**src/rtl/control_adc_spi.sv**
```systemverilog
// control_adc_spi: derives ADC CS/SCLK frame timing and per-bit/per-frame strobes from clk.
// Define ADC_POWERDOWN_EN to add the ADC power-down (PDOWN) and wake-up (WAKE) frames.
module control_adc_spi #(
    parameter int HALF_SCLK  = 5,
    parameter int SAMPLE_DIV = 2268,
    parameter int QUIET      = 10
) (
    input  logic       clk,
    input  logic       reset,
    input  logic       enable,
    output logic       CS,
    output logic       SCLK,
    output logic       sclk_fall_tick,
    output logic [3:0] bit_idx,
    output logic       frame_start,
    output logic       frame_done,
    output logic       busy,
    output logic       powered_down
);
    // state    | meaning
    // ST_IDLE  | stopped, CS/SCLK high, sample counter held at 0
    // ST_WAIT  | CS high, sample counter running towards the next frame
    // ST_SETUP | CS low, SCLK high for the ADC setup time
    // ST_SHIFT | 16 SCLK periods with data-bit strobes
    // ST_QUIET | CS high gap after a frame
    // ST_PDOWN | 8 SCLK periods without strobes, puts the ADC in power-down
    // ST_WAKE  | 16 SCLK periods without strobes, wakes the ADC
`ifdef ADC_POWERDOWN_EN
    typedef enum logic [2:0] {ST_IDLE, ST_WAIT, ST_SETUP, ST_SHIFT, ST_QUIET, ST_PDOWN, ST_WAKE} state_t;
    typedef enum logic [1:0] {K_NORM, K_PDOWN, K_WAKE} kind_t;
`else
    typedef enum logic [2:0] {ST_IDLE, ST_WAIT, ST_SETUP, ST_SHIFT, ST_QUIET} state_t;
`endif

    localparam int PMAX = (HALF_SCLK > QUIET) ? HALF_SCLK : QUIET;
    localparam int PW   = $clog2(PMAX + 1);
    localparam int SW   = $clog2(SAMPLE_DIV + 1);
    localparam logic [PW-1:0] HALF_LOAD  = PW'(HALF_SCLK - 1);
    localparam logic [PW-1:0] QUIET_LOAD = PW'(QUIET - 1);
    localparam logic [SW-1:0] SMP_LOAD   = SW'(SAMPLE_DIV - 1);

    state_t        state_q, state_d;
    logic [PW-1:0] ph_q, ph_d;
    logic [SW-1:0] smp_q, smp_d;
    logic [3:0]    bit_q, bit_d;
    logic          low_q, low_d;
    logic          shifting, cs_d, sclk_d, busy_d, tick_d;
`ifdef ADC_POWERDOWN_EN
    kind_t         kind_q, kind_d;
    logic          pd_q, pd_d;
`endif

    always_comb begin
        state_d = state_q;
        ph_d    = ph_q;
        smp_d   = (smp_q == '0) ? '0 : smp_q - SW'(1);
        bit_d   = bit_q;
        low_d   = low_q;
`ifdef ADC_POWERDOWN_EN
        kind_d  = kind_q;
        pd_d    = pd_q;
`endif
        unique case (state_q)
            ST_IDLE: begin
                smp_d = '0;
                if (enable) begin
                    state_d = ST_SETUP;
                    ph_d    = HALF_LOAD;
                    smp_d   = SMP_LOAD;
`ifdef ADC_POWERDOWN_EN
                    kind_d  = pd_q ? K_WAKE : K_NORM;
`endif
                end
            end
            ST_WAIT: begin
                if (!enable) begin
                    state_d = ST_IDLE;
                    smp_d   = '0;
                end else if (smp_q == '0) begin
                    state_d = ST_SETUP;
                    ph_d    = HALF_LOAD;
                    smp_d   = SMP_LOAD;
`ifdef ADC_POWERDOWN_EN
                    kind_d  = K_NORM;
`endif
                end
            end
            ST_SETUP: begin
                ph_d = ph_q - PW'(1);
                if (ph_q == '0) begin
                    ph_d    = HALF_LOAD;
                    low_d   = 1'b1;
                    bit_d   = 4'd15;
                    state_d = ST_SHIFT;
`ifdef ADC_POWERDOWN_EN
                    if (kind_q == K_PDOWN) begin
                        state_d = ST_PDOWN;
                        bit_d   = 4'd7;
                    end else if (kind_q == K_WAKE) begin
                        state_d = ST_WAKE;
                    end
`endif
                end
            end
            ST_QUIET: begin
                ph_d = ph_q - PW'(1);
                if (ph_q == '0) begin
`ifdef ADC_POWERDOWN_EN
                    if (kind_q == K_PDOWN) begin
                        state_d = ST_IDLE;
                        smp_d   = '0;
                        pd_d    = 1'b1;
                    end else if (enable) begin
                        state_d = ST_WAIT;
                    end else begin
                        state_d = ST_SETUP;
                        ph_d    = HALF_LOAD;
                        smp_d   = SMP_LOAD;
                        kind_d  = K_PDOWN;
                    end
`else
                    if (enable) begin
                        state_d = ST_WAIT;
                    end else begin
                        state_d = ST_IDLE;
                        smp_d   = '0;
                    end
`endif
                end
            end
            default: begin
                // every SCLK-driving state: low half, then high half, last high half ends the frame
                ph_d = ph_q - PW'(1);
                if (ph_q == '0) begin
                    ph_d = HALF_LOAD;
                    if (low_q) begin
                        low_d = 1'b0;
                    end else if (bit_q == 4'd0) begin
                        state_d = ST_QUIET;
                        ph_d    = QUIET_LOAD;
`ifdef ADC_POWERDOWN_EN
                        if (state_q == ST_WAKE) pd_d = 1'b0;
`endif
                    end else begin
                        low_d = 1'b1;
                        bit_d = bit_q - 4'd1;
                    end
                end
            end
        endcase
    end

    always_comb begin
`ifdef ADC_POWERDOWN_EN
        shifting = (state_q == ST_SHIFT) || (state_q == ST_PDOWN) || (state_q == ST_WAKE);
`else
        shifting = (state_q == ST_SHIFT);
`endif
        cs_d   = !(shifting || (state_q == ST_SETUP));
        sclk_d = !(shifting && low_q);
        busy_d = !cs_d || (state_q == ST_QUIET);
        tick_d = SCLK && !sclk_d && (state_q == ST_SHIFT);
    end

    always_ff @(posedge clk or negedge reset) begin
        if (!reset) begin
            state_q        <= ST_IDLE;
            ph_q           <= '0;
            smp_q          <= '0;
            bit_q          <= '0;
            low_q          <= 1'b0;
            CS             <= 1'b1;
            SCLK           <= 1'b1;
            sclk_fall_tick <= 1'b0;
            bit_idx        <= '0;
            frame_start    <= 1'b0;
            frame_done     <= 1'b0;
            busy           <= 1'b0;
        end else begin
            state_q        <= state_d;
            ph_q           <= ph_d;
            smp_q          <= smp_d;
            bit_q          <= bit_d;
            low_q          <= low_d;
            CS             <= cs_d;
            SCLK           <= sclk_d;
            sclk_fall_tick <= tick_d;
            frame_start    <= CS && !cs_d;
            frame_done     <= !CS && cs_d;
            busy           <= busy_d;
            if (tick_d) bit_idx <= bit_q;
        end
    end

`ifdef ADC_POWERDOWN_EN
    always_ff @(posedge clk or negedge reset) begin
        if (!reset) begin
            kind_q       <= K_NORM;
            pd_q         <= 1'b0;
            powered_down <= 1'b0;
        end else begin
            kind_q       <= kind_d;
            pd_q         <= pd_d;
            powered_down <= pd_q;
        end
    end
`else
    assign powered_down = 1'b0;
`endif
endmodule

```
**config.mk**
```make
export PLATFORM = asap7
export DESIGN_NAME = control_adc_spi
export DESIGN_NICKNAME = d
export VERILOG_FILES = /design/src/rtl/control_adc_spi.sv
export SDC_FILE = /design/constraint.sdc
export NUM_CORES = 1
export LEC_CHECK = 0
export ABC_CLOCK_PERIOD_IN_PS = 280
export BUFFER_PORTS_ARGS = -buffer_cell BUFx2_ASAP7_75t_R
export CAP_MARGIN = 5
export CORE_ASPECT_RATIO = 0.7
export CORE_MARGIN = 1
export CORE_UTILIZATION = 54
export CORNER = TC
export CTS_CLUSTER_DIAMETER = 5
export DETAILED_ROUTE_END_ITERATION = 7
export MAX_ROUTING_LAYER = M5
export PLACE_DENSITY = 0.85
export SLEW_MARGIN = 20
export SYNTH_ARGS = -nofsm -noshare
export SYNTH_HDL_FRONTEND = slang
export SYNTH_SLANG_ARGS = --single-unit
export TNS_END_PERCENT = 5
```
**constraint.sdc**
```tcl
# times in ps, capacitances in fF
create_clock -name clk -period 280 [get_ports clk]
set_input_delay 56 -clock clk [delete_from_list [all_inputs] [get_ports clk]]
set_output_delay 56 -clock clk [all_outputs]
set_load 1 [all_outputs]
```
**asap7_excerpts/config.mk**
```make
# Excerpt of asap7/config.mk
# A value set with ?= is a default, which the design's own settings replace.
export DONT_USE_CELLS          = *x1p*_ASAP7* *xp*_ASAP7*
export DONT_USE_CELLS          += SDF* ICG*
export IO_PLACER_H             ?= M4
export IO_PLACER_V             ?= M5
export MIN_ROUTING_LAYER       ?= M2
export MIN_CLK_ROUTING_LAYER   ?= M4
export MAX_ROUTING_LAYER       ?= M7
```
**asap7_excerpts/tech.lef**
```lef
# Excerpt of asap7/lef/asap7_tech_1x_201209.lef
LAYER M2
  TYPE ROUTING ;
  DIRECTION HORIZONTAL ;
  WIDTH 0.018 ;
  PITCH 0.045 0.036 ;
END M2
LAYER M3
  TYPE ROUTING ;
  DIRECTION VERTICAL ;
  PITCH 0.036 ;
  WIDTH 0.018 ;
END M3
LAYER M4
  TYPE ROUTING ;
  DIRECTION HORIZONTAL ;
  PITCH 0.048 ;
  WIDTH 0.024 ;
END M4
LAYER M5
  TYPE ROUTING ;
  DIRECTION VERTICAL ;
  PITCH 0.048 ;
  WIDTH 0.024 ;
END M5
LAYER M6
  TYPE ROUTING ;
  DIRECTION HORIZONTAL ;
  PITCH 0.064 ;
  WIDTH 0.032 ;
END M6
LAYER M7
  TYPE ROUTING ;
  DIRECTION VERTICAL ;
  PITCH 0.064 ;
  WIDTH 0.032 ;
  TYPE ROUTING ;
  DIRECTION VERTICAL ;
END M7
# Excerpt of asap7/lef/asap7sc7p5t_28_R_1x_220121a.lef
SITE asap7sc7p5t
  CLASS CORE ;
  SIZE 0.054 BY 0.270 ;
END asap7sc7p5t
```
**asap7_excerpts/setRC.tcl**
```tcl
# Excerpt of asap7/setRC.tcl
# Resistance in kohm and capacitance in fF, per um of wire. Final timing uses extracted values instead.
set_layer_rc -layer M2 -resistance 4.62311E-02 -capacitance 1.84542E-01
set_layer_rc -layer M3 -resistance 3.63251E-02 -capacitance 1.53955E-01
set_layer_rc -layer M4 -resistance 2.03083E-02 -capacitance 1.89434E-01
set_layer_rc -layer M5 -resistance 1.93005E-02 -capacitance 1.71593E-01
set_layer_rc -layer M6 -resistance 1.18619E-02 -capacitance 1.76146E-01
set_layer_rc -layer M7 -resistance 1.25311E-02 -capacitance 1.47030E-01
set_wire_rc -signal -resistance 3.23151E-02 -capacitance 1.73323E-01
set_wire_rc -clock -resistance 5.13971E-02 -capacitance 1.44549E-01
```
**asap7_excerpts/cells.lib**
```liberty
/* Excerpt of the cell library that the flow read, with its values unchanged. Cells: for some kinds
   of gate, the type with the most instances after synthesis of run 1. It also covers part of the
   worst setup path after layout of run 1. Delay tables are given for some arcs of that path. Units
   and nominal conditions, the same in each file, are given once. Other cells, attributes and tables
   are omitted. */
/* asap7/lib/NLDM/asap7sc7p5t_INVBUF_RVT_TT_nldm_220122.lib.gz */
library (asap7sc7p5t_INVBUF_RVT_TT_nldm_211120) {
  delay_model : table_lookup;
  capacitive_load_unit (1,ff);
  leakage_power_unit : "1pW";
  time_unit : "1ps";
  voltage_unit : "1V";
  nom_temperature : 25;
  nom_voltage : 0.7;
  operating_conditions (PVT_0P7V_25C) {
    process : 1;
    temperature : 25;
    voltage : 0.7;
  }
  cell (INVx1_ASAP7_75t_R) {
    area : 0.04374;
    leakage_power () {
      value : 51.1588;
    }
    pin (Y) {
      direction : output;
      function : "!A";
    }
    pin (A) {
      direction : input;
      capacitance : 0.619928;
    }
  }
}
/* asap7/lib/NLDM/asap7sc7p5t_OA_RVT_TT_nldm_211120.lib.gz */
library (asap7sc7p5t_OA_RVT_TT_nldm_211120) {
  lu_table_template (delay_template_7x7_x1) {
    variable_1 : input_net_transition;
    variable_2 : total_output_net_capacitance;
  }
  cell (OA21x2_ASAP7_75t_R) {
    area : 0.10206;
    leakage_power () {
      value : 177.822;
    }
    pin (Y) {
      direction : output;
      function : "(A1 * B) + (A2 * B)";
      timing () {
        related_pin : "A1";
        timing_sense : positive_unate;
        timing_type : combinational;
        cell_rise (delay_template_7x7_x1) {
          index_1 ("5, 10, 20, 40, 80, 160, 320");
          index_2 ("1.44, 2.88, 5.76, 11.52, 23.04, 46.08, 92.16");
          values ( \
            "21.0349, 24.7127, 31.0961, 42.888, 65.8592, 111.526, 202.702", \
            "22.5516, 26.2269, 32.6024, 44.4034, 67.3865, 113.053, 204.213", \
            "25.8528, 29.4723, 35.859, 47.6353, 70.6087, 116.278, 207.46", \
            "31.4207, 35.1185, 41.488, 53.3278, 76.3307, 122.024, 213.208", \
            "39.0918, 42.889, 49.3248, 61.2205, 84.3366, 130.022, 221.215", \
            "49.5126, 53.5061, 60.0619, 71.9549, 95.0135, 140.977, 232.102", \
            "62.9081, 67.4055, 74.4146, 86.3333, 109.276, 155.125, 246.276" \
          );
        }
      }
    }
    pin (A1) {
      direction : input;
      capacitance : 0.554684;
    }
    pin (A2) {
      direction : input;
      capacitance : 0.584891;
    }
    pin (B) {
      direction : input;
      capacitance : 0.572654;
    }
  }
}
/* asap7/lib/NLDM/asap7sc7p5t_SEQ_RVT_TT_nldm_220123.lib */
library (asap7sc7p5t_SEQ_RVT_TT_nldm_220123) {
  lu_table_template (delay_template_7x7) {
    variable_1 : input_net_transition;
    variable_2 : total_output_net_capacitance;
  }
  cell (DFFASRHQNx1_ASAP7_75t_R) {
    area : 0.37908;
    leakage_power () {
      value : 288.555;
    }
    pin (QN) {
      direction : output;
      function : "IQN";
      timing () {
        related_pin : "CLK";
        timing_sense : non_unate;
        timing_type : rising_edge;
        cell_rise (delay_template_7x7) {
          index_1 ("5, 10, 20, 40, 80, 160, 320");
          index_2 ("0.72, 1.44, 2.88, 5.76, 11.52, 23.04, 46.08");
          values ( \
            "51.286, 56.4726, 65.0016, 79.1087, 103.387, 149.391, 240.437", \
            "53.0107, 58.1956, 66.7304, 80.8384, 105.117, 151.12, 242.151", \
            "56.3661, 61.5683, 70.0939, 84.197, 108.496, 154.343, 245.679", \
            "61.9452, 67.1315, 75.668, 89.7751, 114.05, 160.054, 251.087", \
            "69.8395, 75.034, 83.5705, 97.6775, 121.97, 167.944, 259.157", \
            "80.5917, 85.7686, 94.3048, 108.414, 132.658, 178.637, 269.669", \
            "94.6007, 99.7828, 108.309, 122.414, 146.703, 192.672, 283.54" \
          );
        }
      }
    }
    pin (CLK) {
      direction : input;
      capacitance : 0.462899;
    }
    pin (D) {
      direction : input;
      capacitance : 0.561679;
    }
    pin (RESETN) {
      direction : input;
      capacitance : 0.73979;
    }
    pin (SETN) {
      direction : input;
      capacitance : 1.07945;
    }
    ff (IQN,IQNN) {
      clear : "!SETN";
      clocked_on : "CLK";
      next_state : "!D";
      preset : "!RESETN";
    }
  }
}
/* asap7/lib/NLDM/asap7sc7p5t_SIMPLE_RVT_TT_nldm_211120.lib.gz */
library (asap7sc7p5t_SIMPLE_RVT_TT_nldm_211120) {
  lu_table_template (delay_template_7x7_x1) {
    variable_1 : input_net_transition;
    variable_2 : total_output_net_capacitance;
  }
  cell (AND5x2_ASAP7_75t_R) {
    area : 0.2916;
    pin (Y) {
      direction : output;
      function : "(A * B * C * D * E)";
      timing () {
        related_pin : "D";
        timing_sense : positive_unate;
        timing_type : combinational;
        cell_rise (delay_template_7x7_x1) {
          index_1 ("5, 10, 20, 40, 80, 160, 320");
          index_2 ("5.76, 11.52, 23.04, 46.08, 92.16, 184.32, 368.64");
          values ( \
            "49.2721, 62.3555, 86.14, 132.03, 223.256, 405.549, 769.932", \
            "50.6066, 63.732, 87.4916, 133.373, 224.606, 406.901, 771.284", \
            "52.8136, 65.9323, 89.7015, 135.605, 226.823, 409.111, 773.496", \
            "56.3704, 69.4962, 93.258, 139.163, 230.382, 412.673, 777.057", \
            "61.7423, 75.1035, 98.9918, 144.916, 236.151, 418.451, 782.827", \
            "69.3253, 82.8388, 106.963, 153.177, 244.538, 426.771, 791.127", \
            "78.6216, 92.6642, 116.874, 163.169, 254.756, 437.448, 801.614" \
          );
        }
      }
    }
    pin (A) {
      direction : input;
      capacitance : 0.997415;
    }
    pin (B) {
      direction : input;
      capacitance : 0.948971;
    }
    pin (C) {
      direction : input;
      capacitance : 0.977818;
    }
    pin (D) {
      direction : input;
      capacitance : 0.947618;
    }
    pin (E) {
      direction : input;
      capacitance : 0.934934;
    }
  }
  cell (NAND2x1_ASAP7_75t_R) {
    area : 0.08748;
    leakage_power () {
      value : 91.2355;
    }
    pin (Y) {
      direction : output;
      function : "(!A) + (!B)";
    }
    pin (A) {
      direction : input;
      capacitance : 0.990183;
    }
    pin (B) {
      direction : input;
      capacitance : 0.990331;
    }
  }
}
```
The excerpt's cells in the synthesized netlist of run 1

Cells by type:

| library cell     | number | total area (µm²) |
|---|---|---|
| DFFASRHQNx1      | 34     | 12.889 |
| INVx1            | 19     | 0.831 |
| OA21x2           | 17     | 1.735 |
| NAND2x1          | 14     | 1.225 |
| AND5x2           | 2      | 0.583 |
| other types (25) | 100    | 10.235 |
| total            | 186    | 27.498 |

Worst setup path after layout of run 1, arc by arc

Extracted parasitics: loads include the wires, and delays are computed at the effective capacitance, not at the whole load.

Path type: reg2reg
Launch clock arrival: 52.1 ps

Arcs:

| library cell | pins      | edges        | wire delay to the input (ps) | input transition (ps) | load (fF) | arc delay (ps) |
|---|---|---|---|---|---|---|
| DFFASRHQNx1  | CLK -> QN | rise -> rise | 0.0                          | 32.1                  | 2.86      | 73.3 |
| AND5x2       | B -> Y    | rise -> rise | 0.2                          | 39.4                  | 1.79      | 43.8 |
| AND5x2       | D -> Y    | rise -> rise | 0.2                          | 18.2                  | 4.87      | 50.2 |
| AO21x1       | A2 -> Y   | rise -> rise | 0.4                          | 32.2                  | 2.15      | 30.0 |
| AND3x4       | C -> Y    | rise -> rise | 0.1                          | 24.2                  | 4.26      | 33.7 |
| OA21x2       | A1 -> Y   | rise -> rise | 0.7                          | 18.5                  | 0.64      | 23.3 |

Arrival time: 308.1 ps
Required time: 315.2 ps
Slack: 7.2 ps

==> out/metrics.cfg, run 1 <==
[final_layout]
fillers=258
final_area_um2=32.7
drive_gt1_frac=0.333
area_delta_synth_final_pct=19.1
post-route-util=0.681
fin_nets=251
n_antenna_cell=0

[route]
finalWirelength_um=476
drc=0
drt_iter0_drc=49
postRouteAntennaNets=0
vias=1878
via_per_inst=6.45
wl_per_cell_um=1.64
firstDrtPassIters=3

[worst_setup_path]
worstPathCellList=AND5x2 > AND5x2 > AO21x1 > AND3x4 > OA21x2
worstSetupPathDepth=5
cp_slowest_cell=DFFASRHQNx1
cp_slowest_stage_delay_ps=73
crit_path_max_fanout=6
worstSetupStartpointType=register
cp.arrival_ps=308
crit_top_cell=AND5x2
cpLargestDelayFamily=simple AND/OR/NAND/NOR gates
worstRegToRegCells=5
end_kind=register
criticalPathCategory=register to register
path_buf_inv=0
required_ps=315

[logic_synthesis]
synth_area_leaders=DFFASRHQNx1 (47%), OA21x2 (6.3%), XNOR2x2 (4.7%), NAND2x1 (4.5%), AOI21x1 (4.2%)
netlist_instances=186
synthesis.area_um2=27.5
synth_seq_area_share=0.469
ys_warn_count=1
syn_avg_cell_area_um2=0.148
synth_top_area_share=0.469
synth_seq_cells=34
yosysUniqueCellTypes=30
yosysTopAreaCell=DFFASRHQNx1

[clock_tree]
cts-root-buf=BUFx2
path_clk_slew_ps=32
cts_sinks=34
post-cts-setup-buffers=0
hold_buffers=0
clk_path_buf_depth=2
cts_resized=0
clk_latency_ps=53
cts_buffers=5
cts_tree=done
htree_levels=2

[run]
drv_cap=0

[timing]
skew_ps=5.98
fmax_mhz=3670
worst_slack_ps=7.20
tightestPinTransition_ps=151
finalCritPeriodShare=0.974
rsz0062_at_grt=no
slew_headroom=0.527
setup_viol=0
tns_ps=0
min_period_ps=273
slew_viol_final=0
hold_violations=0

[global_route]
grt_pass1_wl_um=802
grt_max_degree=35
grt_pass1_vias=1714
gr-total-overflow=0
grt.total_usage=0.100

[die]
io_pins=14
die_w_um=10.5
die_area_um2=83.9
die_h_um=7.97
core_area_um2=48.1
initial_utilization=0.572
num_rows=21

[pwr]
leakage_nw=22.7
ir_drop_v=0.00759
cellPowerDensity_nw_per_um2=22600

[place]
pre_cts_ws_ps=15.2
gp_routability_congestion=0.602
dp_hpwl_um=360
port_buffers=12
postPlaceCellArea_um2=32.1

[worst_hold_path]
hold_path_class=primary input to asynchronous set/reset pin

[status]
status=finished, final reports clean

-- synthesized netlist by cell type --
| cell type | count |
|---|---|
| NAND3x1 | 1 |
| TIEHIx1 | 1 |
| INVx2 | 1 |
| AND3x1 | 11 |
| OR4x1 | 1 |
| OR3x1 | 6 |
| AND4x2 | 1 |
| AO21x1 | 12 |
| OR2x2 | 1 |
| OA21x2 | 17 |
| NOR2x1 | 8 |
| AND5x1 | 1 |
| BUFx2 | 6 |
| OA211x2 | 2 |
| TIELOx1 | 1 |
| AND5x2 | 2 |
| BUFx3 | 1 |
| DFFASRHQNx1 | 34 |
| AO22x2 | 1 |
| OAI22x1 | 1 |
| MAJx2 | 1 |
| NAND2x1 | 14 |
| INVx1 | 19 |
| XNOR2x2 | 8 |
| AND2x2 | 11 |
| AND3x4 | 1 |
| AO32x1 | 3 |
| AOI21x1 | 10 |
| OAI21x1 | 7 |
| AND4x1 | 3 |
-- logic make-up (layout without fill, tap and decap cells) --
| family | after synthesis | after routing | synth area share |
|---|---|---|---|
| DFF | 34 | 34 | 0.469 |
| AOI/OAI and AO/OA | 53 | 53 | 0.205 |
| adders and majority gates | 1 | 1 | 0.00477 |
| buffers and inverters | 27 | 57 | 0.0514 |
| xor gates and xnor gates | 8 | 8 | 0.0467 |
| and+or+nand+nor | 61 | 61 | 0.220 |
| other | 2 | 35 | 0.00318 |
-- metal layers --
layer	vias to the layer above	GRT usage	part of all wire	wire length (um)
M7	-	-	0	0
M6	0	-	0	0
M5	0	0.0216	0.021	10
M4	12	0.0256	0.082	39
M3	96	0.147	0.48	230
M2	1051	0.183	0.41	196
M1	719	-	-	-
-- cell usage in the layout, fill, tap and decap left out, types with 2 or more instances in the layout --
cell type and instances:
DFFASRHQNx1 34, TIEHIx1 34, INVx1 19, OA21x2 17
BUFx2 17, BUFx3 16, NAND2x1 14, AO21x1 12
AND3x1 11, AND2x2 11, AOI21x1 10, NOR2x1 8
XNOR2x2 8, OAI21x1 7, OR3x1 6, AND4x1 3
AO32x1 3, AND5x2 2, OA211x2 2, INVx3 2
-- power breakdown --
part | internal (W) | switching (W)
combinational | 0.000213 | 0.000185
clock | 0.0000330 | 0.0000499
sequential | 0.000214 | 0.0000469
total | 0.000460 | 0.000282
-- registers in the layout (all words and copies together), names as in the netlist --
signal	flops
sclk_fall_tick	1
SCLK	1
state_q	3
bit_idx	4
frame_start	1
smp_q	12
bit_q	4
frame_done	1
busy	1
CS	1
ph_q	4
low_q	1
-- per-stage QoR --
step | hold WS, ps | instances | power [W]
floorplan | 29.3 | 219 | 0.000571
global placement | 66.6 | 283 | 0.000654
detailed placement | 66.8 | 283 | 0.000661
CTS | 25.8 | 291 | 0.000742
global route | 23.6 | 291 | 0.000768
finish | 22.9 | 291 | 0.000742
-- final cells by class --
class	count	area, um2	area share
timing repair buffer	29	2.42	0.0739
tap	42	1.22	0.0374
inverter	20	0.889	0.0272
multi-input combinational	123	13.1	0.400
clock inverter	2	0.146	0.00445
tie	35	1.53	0.0467
clock buffer	6	0.539	0.0165
sequential	34	12.9	0.394
-- final timing paths --
kind                       startpoint    endpoint  slack [ps]
max reg2reg                  smp_q[2]    smp_q[0]           7
min                             reset    smp_q[1]          23
max in group asynchronous       reset          CS         183
min in group clk               enable    smp_q[3]          39
min reg2reg                        CS  frame_done          64
max                          smp_q[2]    smp_q[0]           7
No activity file was read; power rests on OpenSTA's default activity.
==> inputs of run 2 (changes only) <==
--- a/config.mk
+++ b/config.mk
@@ -8,7 +8,7 @@
 export ABC_CLOCK_PERIOD_IN_PS = 280
 export BUFFER_PORTS_ARGS = -buffer_cell BUFx2_ASAP7_75t_R
 export CAP_MARGIN = 5
-export CORE_ASPECT_RATIO = 0.7
+export CORE_ASPECT_RATIO = 1.25
 export CORE_MARGIN = 1
 export CORE_UTILIZATION = 54
 export CORNER = TC
@@ -16,6 +16,7 @@
 export DETAILED_ROUTE_END_ITERATION = 7
 export MAX_ROUTING_LAYER = M5
 export PLACE_DENSITY = 0.85
+export REMOVE_ABC_BUFFERS = 1
 export SLEW_MARGIN = 20
 export SYNTH_ARGS = -nofsm -noshare
 export SYNTH_HDL_FRONTEND = slang
==> run 2 against run 1 <==
Effect of this change: sequential share of layout area shrank 0.96 points; clock power rose by 16%; clock skew is 0.35 ps lower; routed wire length shrank 5.7%; combinational power barely moved; first-iteration DRC count increased by 27%; flip-flop and latch count unchanged; final area increased by 2.5%; die area decreased by 0.33%; via count is 1.2% lower; highest routed layer unchanged; cell count rose by 6.5%; worst setup slack better by 2.0 ps.
==> out/metrics.cfg, run 2 (same netlist as run 1, synthesis figures left out) <==
[worst_setup_path]
cp-startpoint=smp_q[2]
crit_path_max_fanout=6
criticalPathCategory=register to register
cp.arrival_ps=307
worstRegToRegCells=5
crit_top_cell=AND5x2
required_ps=316
ff2ff_setup_slack_ps=9
reg2reg_from=smp_q[2]
worstPathCellList=AND5x2 > AND5x2 > AO21x1 > AND3x4 > OA21x2
cp_slowest_stage_delay_ps=73
end_kind=register
cp_slowest_cell=DFFASRHQNx1
crit_end=smp_q[0]
worstSetupStartpointType=register
worst_r2r_endpoint=smp_q[0]

[pwr]
p_sw_w=0.000276
pwr-share-comb=0.528
total_power_w=0.000753
p_int_w=0.000477
clock_power_share=0.127
ir_drop_v=0.00405
cellPowerDensity_nw_per_um2=22400
leakage_nw=23.3
swShare=0.366
p_seq_frac=0.345

[global_route]
gr-total-overflow=0
grt.total_usage=0.0959
grt_max_degree=35
grt_pass1_wl_um=776
grt_pass1_vias=1790

[timing]
skew_ps=5.63
tightestPinTransition_ps=149
hold_ws_ps=23.6
slew_viol_final=0
fmax_mhz=3690
setup_viol=0
finalCritPeriodShare=0.967
rsz0062_at_grt=no
slew_headroom=0.534
hold_violations=0
min_period_ps=271

[place]
dp_cells=302
port_buffers=12
gp_routability_congestion=0.517
postPlaceCellArea_um2=32.7
dp_hpwl_um=343

[route]
drc=0
via_per_inst=5.99
firstDrtPassIters=2
drt_iter0_drc=62
postRouteAntennaNets=0
route.m3.wl_um=249
vias=1856
finalWirelength_um=449
wl_m2_um=154
wl_per_cell_um=1.45
dr_wl_m4_um=32

[status]
status=finished, final reports clean

[final_layout]
final_area_um2=33.6
drive_gt1_frac=0.341
final_cell_mix=DFFASRHQNx1 (34), TIEHIx1 (34), BUFx3 (20)
largest_reg_flops=12
post-route-util=0.678
fin_nets=254
area_delta_synth_final_pct=22.1
largest_register=smp_q
final_cells=310
n_antenna_cell=0

[die]
die_h_um=9.98
num_rows=29
die_area_um2=83.6
die_w_um=8.38
initial_utilization=0.556
core_area_um2=49.5
io_pins=14

[clock_tree]
clk_path_buf_depth=2
cts_tree=done
cts_buffers=5
cts_resized=0
clk_latency_ps=52
cts-root-buf=BUFx2
hold_buffers=0
post-cts-setup-buffers=0
htree_levels=2
path_clk_slew_ps=34
cts_sinks=34

[run]
drv_cap=0

[worst_hold_path]
hold_path_class=primary input to asynchronous set/reset pin

==> run 2: cell count changes in the layout (fill, tap and decap cells not counted), sizes merged <==
cell and change:
INV -1, BUF +4
==> run 2: cell type report <==
type / instances / area, um2
timing repair buffer: 32 / 2.62
multi-input combinational: 123 / 13.1
clock inverter: 1 / 0.0875
inverter: 20 / 0.889
tie: 35 / 1.53
fill: 282 / 15.9
clock buffer: 7 / 0.744
sequential: 34 / 12.9
tap: 58 / 1.69
==> run 2: worst min-delay path by stage <==
stage                      from         end  depth (start not counted)
after detailed placement     CS  frame_done                          1
after CTS                 reset  bit_idx[2]                          1
final                     reset  bit_idx[2]                          1
after global routing      reset  bit_idx[2]                          1
after floorplan           reset          CS                          0
after global placement       CS  frame_done                          1
==> run 2: per-stage QoR <==
step | worst slack (ps) | setup TNS, ps
final | 9.23 | 0
after global routing | 3.91 | 0
after CTS | 9.51 | 0
after detailed placement | 15.4 | 0
after global placement | 18.5 | 0
after floorplan | -35.9 | -177
==> run 2: power groups by stage <==
| stage | combinational, W | sequential [W] | clock (W) |
|---|---|---|---|
| after global placement | 0.000391 | 0.000263 | 0 |
| after CTS | 0.000398 | 0.000260 | 0.0000975 |
| final | 0.000397 | 0.000260 | 0.0000958 |
| after detailed placement | 0.000397 | 0.000264 | 0 |
| after global routing | 0.000416 | 0.000263 | 0.000102 |
| after floorplan | 0.000268 | 0.000297 | 0 |
==> run 2: worst max-delay path: cells and delay by family (launching register included) <==
| kind | cells | cell delay [ps] |
|---|---|---|
| compound gates | 2 | 53 |
| flops | 1 | 73 |
| simple gates | 3 | 128 |
==> run 2: layer usage <==
metal	vias to the layer above	share of wire	global-route usage
M1	725	-	-
M2	1031	0.34	0.154
M3	84	0.55	0.159
M4	16	0.071	0.0218
M5	0	0.027	0.0221
M6	0	0	-
M7	-	0	-
==> inputs of run 3 (changes only) <==
--- a/config.mk
+++ b/config.mk
@@ -14,8 +14,8 @@
 export CORNER = TC
 export CTS_CLUSTER_DIAMETER = 5
 export DETAILED_ROUTE_END_ITERATION = 7
-export MAX_ROUTING_LAYER = M5
 export PLACE_DENSITY = 0.85
+export RECOVER_POWER = 100
 export REMOVE_ABC_BUFFERS = 1
 export SLEW_MARGIN = 20
 export SYNTH_ARGS = -nofsm -noshare
==> run 3 against run 2 <==
Effect of this change: sequential share of layout area up 0.24 points; register-to-register slack about the same; core utilization down 0.41 points; first-iteration DRC count down 56%; routed wire length down 2.7%; die area unchanged; cell count unchanged; clock power down 13%; sequential power about the same; final area down 0.61%; via count about the same; non-clock buffer count unchanged; critical endpoint unchanged; highest routed layer unchanged.
==> out/metrics.cfg, run 3 (same netlist as run 1, synthesis figures left out) <==
[clock_tree]
post-cts-setup-buffers=0
cts_tree=done
cts_buffers=5
cts_resized=0
cts-root-buf=BUFx2
path_clk_slew_ps=33
clk_latency_ps=52
htree_levels=2
clk_path_buf_depth=2
cts_sinks=34
hold_buffers=0

[timing]
skew_ps=4.48
tightestPinTransition_ps=147
fmax_mhz=3670
rsz0062_at_grt=no
slew_viol_final=0
slew_headroom=0.542
setup_viol=0
hold_violations=0
finalCritPeriodShare=0.972
min_period_ps=272
tns_ps=0

[route]
wl_per_cell_um=1.41
vias=1855
postRouteAntennaNets=0
dr_wl_m4_um=29
route.m3.wl_um=240
drt_iter0_drc=27
drc=0
via_per_inst=5.98
wl_m2_um=155
finalWirelength_um=437
firstDrtPassIters=2

[worst_setup_path]
ff2ff_setup_slack_ps=8
crit_top_cell=AND5x2
worstSetupStartpointType=register
cp_slowest_stage_delay_ps=74
worstPathCellList=AND5x2 > AND5x2 > AO21x1 > AND3x4 > OA21x2
crit_end=smp_q[0]
crit_path_max_fanout=6
criticalPathCategory=register to register
worstRegToRegCells=5
path_buf_inv=0
cp-startpoint=smp_q[2]
worst_r2r_endpoint=smp_q[0]
reg2reg_from=smp_q[2]
cpLargestDelayFamily=simple AND/OR/NAND/NOR gates
cp.arrival_ps=309
required_ps=317
cp_slowest_cell=DFFASRHQNx1
end_kind=register
worstSetupPathDepth=5

[place]
port_buffers=12
dp_hpwl_um=337
gp_routability_congestion=0.539

[die]
io_pins=14
die_h_um=9.98
num_rows=29
die_w_um=8.38
die_area_um2=83.6
core_area_um2=49.5
initial_utilization=0.556

[final_layout]
largest_register=smp_q
area_delta_synth_final_pct=21.3
n_antenna_cell=0
largest_reg_flops=12
drive_gt1_frac=0.337
final_cell_mix=DFFASRHQNx1 (34), TIEHIx1 (34), INVx1 (20), BUFx2 (20)
fin_nets=254
post-route-util=0.674

[status]
status=finished, final reports clean

[pwr]
ir_drop_v=0.00437
leakage_nw=22.8
cellPowerDensity_nw_per_um2=22100

[global_route]
gr-total-overflow=0
grt_pass1_wl_um=764
grt.total_usage=0.0712
grt_pass1_vias=1803
grt_max_degree=35

[run]
drv_cap=0

[worst_hold_path]
hold_path_class=primary input to asynchronous set/reset pin

==> run 3: layout make-up <==
class	instances	area, um2
clock buffer	6	0.539
clock inverter	2	0.146
fill	254	16.1
inverter	20	0.875
multi-input combinational	123	13.1
sequential	34	12.9
tap	58	1.69
tie	35	1.53
timing repair buffer	32	2.58
==> run 3: how the worst min path moves through the flow <==
stage | start | end | slack [ps] | cells after the start
after floorplan | reset | CS | 29 | 0
after global placement | CS | frame_done | 67 | 1
after detailed placement | CS | frame_done | 69 | 1
after CTS | reset | bit_idx[1] | 25 | 1
after global routing | reset | bit_q[2] | 28 | 1
final | reset | bit_idx[1] | 25 | 1
==> run 3: per-stage QoR <==
stage	cell area [um2]	total power [W]	hold WS (ps)	cells	setup slack, ps
finish	33.4	0.000737	24.6	310	7.78
global placement	32.7	0.000654	67.3	302	18.4
floorplan	28.4	0.000565	29.3	212	-35.9
detailed placement	32.7	0.000659	68.6	302	15.2
CTS	33.4	0.000740	25.2	310	9.47
global route	33.4	0.000765	28.0	310	3.23
==> run 3: power by group <==
group	internal (W)	leakage, nW	switching, W
Clock	0.0000330	0.733	0.0000499
Sequential	0.000214	5.74	0.0000460
Combinational	0.000215	16.3	0.000179
Total	0.000462	22.8	0.000275
==> run 3: routing by layer <==
layer  GRT usage  up-vias  part of all wire
M5        0.0215        0             0.027
M2         0.143     1037              0.35
M4        0.0198       17             0.066
M7             0        -                 0
M6             0        0                 0
M1             -      725                 -
M3         0.160       76              0.55
